### src/rtl/onehot_scan_encoder.sv
// onehot_scan_encoder
// Accepts a WIDTH-bit request vector over a valid/ready handshake, then emits
// the binary index of every set bit, one per beat, lowest-first or
// highest-first. A zero vector produces a single flagged beat.
//
// Ports:
//   clk, rst_n              clock and asynchronous active-low reset
//   in_valid/in_ready       input handshake
//   in_vec   [WIDTH-1:0]    request vector, sampled only on accept
//   out_valid/out_ready     output beat handshake
//   out_idx  [IW-1:0]       index of the current set bit (0 for a zero vector)
//   out_last                final beat of the captured vector
//   out_zero                captured vector was all-zero
//   out_onehot              captured vector had exactly one bit set
//   out_count [IW:0]        popcount of the captured vector
module onehot_scan_encoder #(
    parameter int WIDTH     = 16,
    parameter bit MSB_FIRST = 1'b0
) (
    input  logic                       clk,
    input  logic                       rst_n,
    input  logic                       in_valid,
    output logic                       in_ready,
    input  logic [WIDTH-1:0]           in_vec,
    output logic                       out_valid,
    input  logic                       out_ready,
    output logic [$clog2(WIDTH)-1:0]   out_idx,
    output logic                       out_last,
    output logic                       out_zero,
    output logic                       out_onehot,
    output logic [$clog2(WIDTH):0]     out_count
);

    localparam int IW = $clog2(WIDTH);

    typedef enum logic {
        IDLE,
        EMIT
    } state_t;

    state_t           state_q, state_d;
    logic [WIDTH-1:0] pending_q, pending_d;
    logic             zero_q, zero_d;
    logic             onehot_q, onehot_d;
    logic [IW:0]      count_q, count_d;

    logic [IW-1:0]    scan_idx;
    logic             single_bit;
    logic [IW:0]      in_pop;
    logic             beat;
    logic             accept;

    // Priority scan of the remaining bits. The loop direction is chosen so
    // that the final assignment wins: a descending loop leaves the lowest set
    // bit, an ascending loop leaves the highest.
    always_comb begin
        scan_idx = '0;
        if (MSB_FIRST) begin
            for (int i = 0; i < WIDTH; i++) begin
                if (pending_q[i]) begin
                    scan_idx = IW'(i);
                end
            end
        end else begin
            for (int i = WIDTH - 1; i >= 0; i--) begin
                if (pending_q[i]) begin
                    scan_idx = IW'(i);
                end
            end
        end
    end

    // Popcount of the incoming vector, captured alongside it on accept.
    always_comb begin
        in_pop = '0;
        for (int i = 0; i < WIDTH; i++) begin
            in_pop = in_pop + {{IW{1'b0}}, in_vec[i]};
        end
    end

    // Exactly one bit left means this beat drains the vector.
    assign single_bit = (pending_q != '0) &&
                        ((pending_q & (pending_q - WIDTH'(1))) == '0);

    // out_last is qualified by out_valid so a stale zero flag left over from
    // the previous vector cannot show up while idle.
    assign out_valid  = (state_q == EMIT);
    assign out_idx    = scan_idx;
    assign out_last   = out_valid & (zero_q | single_bit);
    assign out_zero   = zero_q;
    assign out_onehot = onehot_q;
    assign out_count  = count_q;

    assign beat     = out_valid & out_ready;
    // Accepting on the last beat lets a new vector follow with no bubble;
    // rst_n gates the whole term so nothing is accepted during reset.
    assign in_ready = rst_n & ((state_q == IDLE) | (beat & out_last));
    assign accept   = in_valid & in_ready;

    // Next-state: clear the emitted bit on each beat, leave EMIT after the
    // last beat, and let a simultaneous accept override both.
    always_comb begin
        state_d   = state_q;
        pending_d = pending_q;
        zero_d    = zero_q;
        onehot_d  = onehot_q;
        count_d   = count_q;

        if (beat) begin
            pending_d = pending_q & ~(WIDTH'(1) << scan_idx);
            if (out_last) begin
                state_d = IDLE;
            end
        end

        if (accept) begin
            state_d   = EMIT;
            pending_d = in_vec;
            count_d   = in_pop;
            onehot_d  = (in_pop == (IW + 1)'(1));
            zero_d    = (in_vec == '0);
        end
    end

    always_ff @(posedge clk or negedge rst_n) begin
        if (!rst_n) begin
            state_q   <= IDLE;
            pending_q <= '0;
            zero_q    <= 1'b0;
            onehot_q  <= 1'b0;
            count_q   <= '0;
        end else begin
            state_q   <= state_d;
            pending_q <= pending_d;
            zero_q    <= zero_d;
            onehot_q  <= onehot_d;
            count_q   <= count_d;
        end
    end

endmodule
### config.mk
export PLATFORM = asap7
export DESIGN_NAME = onehot_scan_encoder
export DESIGN_NICKNAME = d
export VERILOG_FILES = /design/src/rtl/onehot_scan_encoder.sv
export SDC_FILE = /design/constraint.sdc
export NUM_CORES = 1
export LEC_CHECK = 0
export ABC_AREA = 1
export BUFFER_PORTS_ARGS = -buffer_cell BUFx2_ASAP7_75t_R
export CORE_MARGIN = 1
export CORE_UTILIZATION = 54
export CORNER = BC
export CTS_CLUSTER_DIAMETER = 50
export DETAILED_ROUTE_END_ITERATION = 10
export GPL_TIMING_DRIVEN = 0
export PLACE_DENSITY_LB_ADDON = 0.15
export SYNTH_ARGS = -nofsm -noshare
export SYNTH_HDL_FRONTEND = slang
export SYNTH_SLANG_ARGS = --single-unit
### constraint.sdc
# times in ps, capacitances in fF
create_clock -name clk -period 430 [get_ports clk]
set_input_delay 43 -clock clk [delete_from_list [all_inputs] [get_ports clk]]
set_output_delay 43 -clock clk [all_outputs]
set_load 5 [all_outputs]
Word-level counts from Yosys, hierarchy flattened
Cells that the tools add are included.
Widths: inputs -> output; s select.
- flip-flop bits (word level): 24
- input port bits: 20
- output and inout port bits: 14
- logic and storage cells: 62
- add/subtract/negate cells: 16
- equality and inequality tests: 1
- shift-type cells: 1
- mux-type cells: 21
- bitwise operators: 11
- reductions and logical operators: 7
- operator list (cell ; number):
    $mux 4 ; 16
    $add 5x1->5 ; 11
    $and 16x16->16 ; 2
    $logic_not 16->1 ; 2
    $mux 16 ; 2
    $not 16->16 ; 1
    $reduce_bool 16->1 ; 1
    $shl 1x4->16 const A ; 1
    $sub 16x1->16 const B ; 1
    $add 4x1->5 ; 1
    $and 1x1->1 ; 5
    $eq 5x1->1 const B ; 1
    $add 3x1->4 ; 1
    $reduce_bool 2->1 ; 2
    $add 2x1->3 ; 1
    $mux 1 ; 3
    $add 1x1->2 ; 1
    $or 1x1->1 ; 2
    $reduce_and 2->1 ; 1
    $logic_and 1x1->1 ; 1
    $not 1->1 ; 1

Depth between registers and ports, before layout
Gate-level depths: netlist of the first run.
- depth after elaboration: 21
- mapped depth: 17
- gate-level depth less buffers: 16

Worst setup path before layout of the first run
OpenSTA, ideal clock, no wires.
- kind: input-to-reg
- from: input in_vec[7]
- to: register onehot_q (netlist: out_onehot)
- setup time: 15.1 ps
- arrival: 416.1 ps
- required time: 414.9 ps
- path slack: -1.3 ps
- stages: 16
- path buffers: 0
- path through: INVx1 FAx1 INVx1 FAx1 INVx1 FAx1 INVx1 FAx1 AND2x2 FAx1 INVx1 FAx1 OAI21x1 AO21x1 OR2x2 OAI21x1
- cells in the longest elaborated chain, start to end: 10
- RTL lines (item ; RTL line ; source):
    from (decl) ; 24 ; input logic [WIDTH-1:0] in_vec,
    $add 5x1->5 (9 in series) ; 77 ; in_pop = in_pop + {{IW{1'b0}}, in_vec[i]};
    $eq 5x1->1 ; 120 ; onehot_d = (in_pop == (IW + 1)'(1));
    to (signal assigned) ; 136 ; onehot_q <= onehot_d;
    to (decl) ; 44 ; logic onehot_q, onehot_d;
Every way passes these cells.
A chain may end at the register's enable or synchronous reset.

Worst setup path after layout of the first run
- from: input in_vec[0]
- to: register onehot_q (netlist: out_onehot)
- cells in the longest elaborated chain, start to end: 16
- RTL lines (item ; RTL line):
    $add 1x1->2 ; 77
    $add 2x1->3 ; 77
    $add 3x1->4 ; 77
    $add 4x1->5 ; 77
    $add 5x1->5 (11 in series) ; 77
    $eq 5x1->1 ; 120
Every way passes these cells.

==> flow_summary.yaml, run 1 <==
status:
  status: "finished clean"
floorplan:
  io_pins: 34
  fp.dieW_um: 10.43
  dieHeight_um: 10.43
  dieArea_um2: 108.8
  coreArea_um2: 67.80
  start_util_pct: 56.62
  rows: 30
global_route:
  grt_pass1_wl_um: 1161
  grt_util_m2_pct: 20.05
  grt_max_degree: 27
  top_usage_layer: "M2"
  first_global_vias: 2471
  grtUsagem3_pct: 16.36
  grt.total_usage_pct: 8.192
  grt_overflow: 0
  use_m4_pct: 1.367
final_layout:
  drive_above_1_share_pct: 22.66
  multiInputGateArea_um2: 25.21
  fill_cells: 407
  final_cell_mix: "NAND2x1 (67), INVx1 (63), BUFx2 (39)"
  nNetsFinal: 415
  syn_to_final_growth_pct: 14.51
  antenna_cells: 0
  fin_area_um2: 43.96
  layout_commonest_cell: "NAND2x1"
  regArea_um2: 9.098
routing:
  wl_um: 702
  wl_m2_um: 283
  wl_m3_um: 340
  ant_nets: 0
  firstDrtPassIters: 2
  wire_per_inst_um: 1.581
  drt-vias-per-instance: 6.099
  drtIter0Drc: 47
  drc: 0
  wl_m4_um: 62
  vias: 2708
cts:
  cts-buffers-inserted: 3
  path_clk_slew_ps: 33
  ctsResizeCount: 0
  cts_root_buf: "BUFx2"
  htreeDepth: 1
  cts_setup_buffers: 0
  clk_latency_ps: 38
  cts_hold_buf: 0
  clk_path_buf_depth: 2
  cts.sinks: 24
  cts_tree: "built"
synth:
  synth_top_flop_cell: "DFFASRHQNx1"
  synth-async-reset-ratio_pct: 100.0
  synth_area_um2: 38.39
  yosysUniqueCellTypes: 28
  synth-seq-cells: 24
  yosysTopAreaCell: "DFFASRHQNx1"
  yosys_warnings: 1
  ys_seq_area_share_pct: 23.70
  syn_avg_cell_area_um2: 0.1189
  syn_inst: 323
  yosys.area.top_type_share_pct: 23.70
  yosys-top-cells-area: "DFFASRHQNx1 (24%), NAND2x1 (15%), OAI21x1 (9.7%)"
power_and_ir_drop:
  power_density_mw_per_mm2: 19400
  p_total_uw: 852.8
  ir_drop_mv: 3.598
  p_leak_nw: 23.96
sta:
  setup_tns_ps: 0
  drv_slew: 0
  skew_ps: 3.702
  relSlewSlack_pct: 70.51
  finalCritPeriodShare_pct: 95.52
  hold_viol_final: 0
  timing.fmax_mhz: 2435
  rsz0062_at_grt: "no"
  final-setup-viol-count: 0
  tightest_slew_ps: 94.38
  period_needed_ps: 410.7
placement:
  portBuffers: 32
  place_area_um2: 43.49
  gp_congestion: 0.5748
  hpwl_um: 610.3
hold_path:
  hp-class: "input pin to asynchronous set/reset pin"
critical_path:
  worst_ep_arrival_time_ps: 435
  start_kind: "input pin"
  crit_type: "input pin to flop"
  cp-end-kind: "flop"
  worstRegToRegCells: 15
  cp.required_ps: 455
  r2r_start: "pending_q[0]"
  reg2reg_to: "pending_q[6]"
  cp_max_fo: 3
  r2r_slack_ps: 87
run:
  drv_cap: 0
[synth_stat cells, types with 2 or more instances]
cell type,count
AO21x1,9
NAND2x2,23
AOI21x1,13
XOR2x2,4
NAND3x1,17
NOR2x2,2
BUFx3,3
BUFx6f,2
BUFx2,4
DFFASRHQNx1,24
NOR2x1,28
OR4x1,6
INVx1,64
FAx1,10
AND2x2,3
OR5x1,2
NAND2x1,67
OAI21x1,32
[power by group]
| group | internal [mW] | switching, mW | total [mW] |
|---|---|---|---|
| sequential | 0.134 | 0.0437 | 0.177 |
| combinational | 0.236 | 0.400 | 0.636 |
| clock | 0.0110 | 0.0288 | 0.0398 |
| total | 0.381 | 0.472 | 0.853 |
[critical path, stage by stage]
cell	delay [ps]
BUFx2	16
FAx1	50
FAx1	56
INVx1	14
FAx1	36
INVx1	13
FAx1	57
AND2x2	24
FAx1	15
INVx1	14
FAx1	29
BUFx3	18
OAI21x1	7
AO21x1	17
OR2x2	17
OAI21x1	8
[metrics by stage]
| stage | hold WS, ps | worst slack [ps] | instances | util, % |
|---|---|---|---|---|
| 2_1_floorplan | 26.10 | 1.797 | 346 | - |
| 3_3_place_gp | 38.09 | -35.22 | 438 | 64.15 |
| 3_5_place_dp | 38.42 | -36.81 | 438 | 64.15 |
| 4_1_cts | 12.75 | 3.398 | 442 | 64.58 |
| 5_1_grt | 12.88 | 2.841 | 444 | 64.84 |
| 6_report | 11.86 | 19.25 | 444 | 64.84 |
[layer usage]
layer | vias to the layer above | part of all wire, %
M3 | 148 | 48
M2 | 1481 | 40
M7 | - | 0
M6 | 0 | 0
M1 | 1064 | -
M4 | 15 | 8.8
M5 | 0 | 2.1
[cell type report]
type                       count  share of cell area [%]
clock buffer                   3                  0.4975
tie                           24                   2.388
timing repair buffer          34                   5.705
clock inverter                 1                  0.1658
sequential                    24                   20.70
tap                           60                   3.980
inverter                      66                   6.700
multi-input combinational    222                   57.35
buffer                        10                   2.521
[cell families (layout without fill, tap and decap cells)]
logic type	after synthesis	count (layout)	share of synthesized area (%)
and+or+nand+nor	150	150	41.59
buffers and inverters	76	114	10.52
AOI/OAI and AO/OA	57	57	16.67
DFF	24	24	23.70
adders and majority gates	10	10	5.317
xor gates and xnor gates	5	5	2.089
other	1	24	0.1139
[flip-flops by register name (all words and copies together), names as in the netlist]
name        cells
out_valid       1
out_zero        1
pending_q      16
out_count       5
out_onehot      1
[worst max path at each step]
stage,start,endpoint,slack [ps],depth (start not counted)
2_1_floorplan,in_vec[7],out_onehot,2,16
3_3_place_gp,in_vec[0],out_onehot,-35,15
3_5_place_dp,in_vec[0],out_onehot,-37,15
4_1_cts,in_vec[0],out_onehot,3,15
5_1_grt,in_vec[9],out_onehot,3,18
6_report,in_vec[0],out_onehot,19,16
No activity file was read; power rests on OpenSTA's default activity.
==> run 2: changes to the inputs <==
--- a/config.mk
+++ b/config.mk
@@ -5,10 +5,9 @@
 export SDC_FILE = /design/constraint.sdc
 export NUM_CORES = 1
 export LEC_CHECK = 0
-export ABC_AREA = 1
 export BUFFER_PORTS_ARGS = -buffer_cell BUFx2_ASAP7_75t_R
 export CORE_MARGIN = 1
-export CORE_UTILIZATION = 54
+export CORE_UTILIZATION = 58
 export CORNER = BC
 export CTS_CLUSTER_DIAMETER = 50
 export DETAILED_ROUTE_END_ITERATION = 10
==> constraint.sdc (replaced) <==
# times in ps, capacitances in fF
create_clock -name clk -period 470 [get_ports clk]
set_input_delay 47 -clock clk [delete_from_list [all_inputs] [get_ports clk]]
set_output_delay 47 -clock clk [all_outputs]
set_load 5 [all_outputs]
==> flow_summary.yaml, run 2 <==
status:
  status: "finished clean"
floorplan:
  dieHeight_um: 9.076
  rows: 25
  dieArea_um2: 82.37
  fp.dieW_um: 9.076
  start_util_pct: 61.29
  coreArea_um2: 47.39
  io_pins: 34
final_layout:
  fill_cells: 257
  regMostFlops: "pending_q"
  nNetsFinal: 306
  drive_above_1_share_pct: 35.64
  layout_commonest_cell: "INVx1"
  fin_cells: 325
  syn_to_final_growth_pct: 17.77
  largest_reg_flops: 16
  antenna_cells: 0
  final_cell_mix: "INVx1 (40), BUFx2 (39), DFFASRHQNx1 (24), TIEHIx1 (24), AO21x1 (16)"
synth:
  synth-seq-cells: 24
  yosys_warnings: 1
  syn_inst: 215
  ys_seq_area_share_pct: 31.33
  yosys.area.top_type_share_pct: 31.33
  synth_top_flop_cell: "DFFASRHQNx1"
  yosysTopAreaCell: "DFFASRHQNx1"
  yosys-top-cells-area: "DFFASRHQNx1 (31%), FAx1 (7.0%), INVx1 (6.0%)"
  synth-async-reset-ratio_pct: 100.0
  ys_top_cells_by_count: "INVx1 (40), DFFASRHQNx1 (24), AO21x1 (16)"
  syn_avg_cell_area_um2: 0.1351
  synth.most_common_cell: "INVx1"
  yosysUniqueCellTypes: 34
  synth_area_um2: 29.04
cts:
  cts-buffers-inserted: 3
  htreeDepth: 1
  ctsResizeCount: 0
  cts_setup_buffers: 0
  cts_root_buf: "BUFx2"
  path_clk_slew_ps: 31
  clk_path_buf_depth: 2
  cts.sinks: 24
  cts_hold_buf: 0
  clk_latency_ps: 37
  cts_tree: "built"
critical_path:
  cp-end-kind: "flop"
  critPathMaxStageDelay_ps: 52
  cp_top_family: "adder cells"
  reg2reg_to: "pending_q[14]"
  cp_max_fo: 4
  worst_ep_arrival_time_ps: 444
  worstRegToRegCells: 9
  crit_type: "input pin to flop"
  start_kind: "input pin"
  crit_chain: "BUFx2 > INVx1 > FAx1 > INVx1 > FAx1 > INVx1 > FAx1 > INVx1 > FAx1 > AND2x2 > FAx1 > INVx1 > FAx1 > INVx1 > OR3x1 > NOR2x1 > AO21x1"
  cp.required_ps: 494
  critical_path_buf_inv_count: 7
  cp_slowest_cell: "FAx1"
  r2r_slack_ps: 174
  r2r_start: "pending_q[6]"
routing:
  wl_m3_um: 272
  firstDrtPassIters: 3
  drc: 0
  drtIter0Drc: 58
  wl_m2_um: 202
  vias: 2154
  wl_um: 544
  ant_nets: 0
  wl_m4_um: 52
  drt-vias-per-instance: 6.628
  wire_per_inst_um: 1.674
sta:
  skew_ps: 3.221
  final-setup-viol-count: 0
  drv_slew: 0
  finalCritPeriodShare_pct: 89.38
  timing.fmax_mhz: 2380
  whs_ps: 15.66
  period_needed_ps: 420.1
  relSlewSlack_pct: 71.55
  hold_viol_final: 0
  rsz0062_at_grt: "no"
  setup_tns_ps: 0
  tightest_slew_ps: 91.03
global_route:
  grt_overflow: 0
  first_global_vias: 2009
  grt_max_degree: 28
  grt.total_usage_pct: 8.670
  grt_pass1_wl_um: 888
hold_path:
  hp-class: "input pin to asynchronous set/reset pin"
power_and_ir_drop:
  p_leak_nw: 17.60
  p_total_uw: 684.5
  ir_drop_mv: 3.260
  power_density_mw_per_mm2: 20010
placement:
  gp_congestion: 0.5529
  portBuffers: 33
  dp.cells: 321
  hpwl_um: 436.8
run:
  drv_cap: 0
-- run 2: stage by stage --
stage | setup WS, ps | util, % | area, um2
finish | 49.91 | 72.18 | 34.20
global route | 31.85 | 72.18 | 34.20
CTS | 50.32 | 72.18 | 34.20
detailed placement | 14.81 | 71.57 | 33.91
global placement | 19.79 | 71.57 | 33.91
floorplan | 55.44 | - | 30.05
-- run 2: final cells by class --
class	count	area (um2)	area share, %
tie cells	24	1.050	3.069
clock buffers	3	0.2187	0.6394
repair buffers	33	2.406	7.033
well taps	50	1.458	4.263
plain buffers	15	1.968	5.754
multi-input cells	135	16.18	47.31
inverters	40	1.750	5.115
clock inverters	1	0.07290	0.2131
flip-flops and latches	24	9.098	26.60
-- run 2: worst max path at each step --
stage,from,endpoint,slack [ps],depth (start not counted)
global placement,in_vec[7],out_onehot,20,17
finish,in_vec[7],out_onehot,50,17
detailed placement,in_vec[7],out_onehot,15,17
CTS,in_vec[7],out_onehot,50,17
global route,in_vec[7],out_onehot,32,17
floorplan,in_vec[7],out_onehot,55,16
-- run 2: power by group --
part           leakage, nW  internal [mW]  switching, mW  total [mW]
combinational         14.7          0.240          0.257       0.497
clock                0.179         0.0100         0.0244      0.0344
sequential            2.71          0.122         0.0303       0.153
total                 17.6          0.373          0.312       0.685
-- run 2: kinds of logic (layout without fill, tap and decap cells) --
kind of cell,Yosys count,in the layout,synth area share (%)
buffers and inverters,55,92,12.80
AOI/OAI and AO/OA,62,62,24.80
DFF,24,24,31.33
xor gates and xnor gates,6,6,3.313
adders and majority gates,12,12,7.932
and+or+nand+nor,55,55,19.68
other,1,24,0.1506
-- run 2: worst register-to-register path, stage by stage, from the launching register on --
cell and delay (ps):
DFFASRHQNx1 61, AND4x2 43, AND5x2 35, OA22x2 18, OA211x2 23, AO31x2 22
AND3x1 22, BUFx6f 18, BUFx3 24, AO21x2 19
-- run 2: per-layer routing --
metal	global-route usage (%)	vias to the layer above	part of all wire, %
M6	0	0	0
M3	17.76	151	50
M7	0	-	0
M4	2.068	20	9.6
M2	19.88	1179	37
M1	-	804	-
M5	2.381	0	2.9
==> run 3: changes to the inputs <==
--- a/config.mk
+++ b/config.mk
@@ -12,7 +12,9 @@
 export CTS_CLUSTER_DIAMETER = 50
 export DETAILED_ROUTE_END_ITERATION = 10
 export GPL_TIMING_DRIVEN = 0
+export MAX_ROUTING_LAYER = M5
 export PLACE_DENSITY_LB_ADDON = 0.15
+export SETUP_SLACK_MARGIN = 50.0
 export SYNTH_ARGS = -nofsm -noshare
 export SYNTH_HDL_FRONTEND = slang
 export SYNTH_SLANG_ARGS = --single-unit
==> flow_summary.yaml, run 3 (synthesis gave the netlist of run 2 again) <==
critical_path:
  critPathMaxStageDelay_ps: 50
  cp_top_family: "adder cells"
  cp_max_fo: 4
  cp-end-kind: "flop"
  cp_slowest_cell: "FAx1"
  crit_chain: "BUFx2 > INVx1 > FAx1 > INVx1 > FAx1 > INVx1 > FAx1 > INVx1 > FAx1 > AND2x2 > FAx1 > INVx1 > FAx1 > INVx1 > OR3x1 > NOR2x1 > AO21x1"
  cp.required_ps: 494
  r2r_start: "pending_q[6]"
  critical_path_buf_inv_count: 7
  crit_type: "input pin to flop"
  start_kind: "input pin"
  worst_ep_arrival_time_ps: 440
  worstRegToRegCells: 9
  worstSetupEndpoint: "out_onehot"
  cp-startpoint: "in_vec[7]"
  worst-path-stages: 17
  reg2reg_to: "pending_q[10]"
  r2r_slack_ps: 173
power_and_ir_drop:
  p_leak_nw: 18.01
  netSwitchingPower_uw: 316.9
  ir_drop_mv: 3.382
  switching_share_pct: 45.18
  power_density_mw_per_mm2: 20190
  power_frac_seq_pct: 21.8
  p_int_uw: 384.5
  combPwrFrac_pct: 73.3
  p_clk_share_pct: 4.9
cts:
  cts_root_buf: "BUFx2"
  cts-buffers-inserted: 3
  clk_path_buf_depth: 2
  htreeDepth: 1
  clk_latency_ps: 37
  cts_tree: "built"
  path_clk_slew_ps: 31
  cts.sinks: 24
global_route:
  grt_overflow: 0
  first_global_vias: 2009
  grt_pass1_wl_um: 887
  grt.total_usage_pct: 11.27
  grt_max_degree: 28
final_layout:
  final_cell_mix: "INVx1 (39), BUFx2 (39), DFFASRHQNx1 (24), TIEHIx1 (24), AO21x1 (16)"
  antenna_cells: 0
  fill_cells: 247
  largest_reg_flops: 16
  regMostFlops: "pending_q"
  nNetsFinal: 312
  syn_to_final_growth_pct: 19.63
  drive_above_1_share_pct: 37.37
  fin_cells: 331
  finalCoreUtilization_pct: 73.32
status:
  status: "finished clean"
routing:
  vias: 2207
  ant_nets: 0
  drc: 0
  drtIter0Drc: 56
  wl_um: 562
  wire_per_inst_um: 1.698
  firstDrtPassIters: 4
  drt-vias-per-instance: 6.668
sta:
  setup_tns_ps: 0
  relSlewSlack_pct: 71.79
  period_needed_ps: 415.3
  timing.fmax_mhz: 2408
  skew_ps: 3.285
  rsz0062_at_grt: "no"
  tightest_slew_ps: 90.29
  drv_slew: 0
  fin_ws_ps: 54.72
  final-setup-viol-count: 0
  finalCritPeriodShare_pct: 88.36
  hold_viol_final: 0
floorplan:
  coreArea_um2: 47.39
  start_util_pct: 61.29
  rows: 25
  io_pins: 34
  fp.dieW_um: 9.076
  dieHeight_um: 9.076
  dieArea_um2: 82.37
placement:
  portBuffers: 33
  dp_slack_ps: 14.74
  dp.cells: 321
  hpwl_um: 436.8
  gp_congestion: 0.6271
hold_path:
  hp-class: "input pin to asynchronous set/reset pin"
run:
  drv_cap: 0
-- run 3: power by group through the flow --
stage	registers (mW)	logic, mW	clock network, mW
floorplan	0.152	0.427	0
global placement	0.155	0.492	0
detailed placement	0.155	0.495	0
CTS	0.152	0.497	0.0349
global route	0.155	0.532	0.0363
finish	0.153	0.514	0.0345
-- run 3: repair_timing --
item | in CTS | in global routing
gates resized for setup | 0 | 1
hold buffers | 0 | 0
setup endpoints to repair | 0 | 1
setup buffers | 0 | 6
-- run 3: worst min-delay path by stage --
stage	to	start	depth (start not counted)	slack, ps
finish	out_count[2]	rst_n	1	15
global route	out_count[2]	rst_n	1	17
CTS	out_count[2]	rst_n	1	17
detailed placement	out_count[4]	out_count[4]	1	39
global placement	out_count[4]	out_count[4]	1	38
floorplan	out_count[0]	rst_n	0	30
-- run 3: metal layers --
| layer | GRT usage (%) | vias up | routed length (um) |
|---|---|---|---|
| M1 | - | 816 | - |
| M2 | 20.73 | 1215 | 216 |
| M3 | 17.64 | 154 | 280 |
| M4 | 1.189 | 22 | 48 |
| M5 | 2.435 | 0 | 17 |
| M6 | - | 0 | 0 |
| M7 | - | - | 0 |
-- run 3: cell type report --
type	instances	area, um2	area share (%)
sequential	24	9.098	26.19
buffer	15	1.968	5.665
timing repair buffer	39	2.931	8.435
tie	24	1.050	3.021
clock inverter	1	0.07290	0.2098
clock buffer	3	0.2187	0.6295
multi-input combinational	135	16.18	46.58
inverter	40	1.764	5.078
tap	50	1.458	4.196
-- run 3: metrics by stage --
step                area, um2  hold WS [ps]  total power [mW]
floorplan               30.05         30.10            0.5796
global placement        33.91         38.39            0.6467
detailed placement      33.91         39.34            0.6500
CTS                     34.20         17.47            0.6839
global route            34.74         16.66            0.7232
finish                  34.74         14.75            0.7014
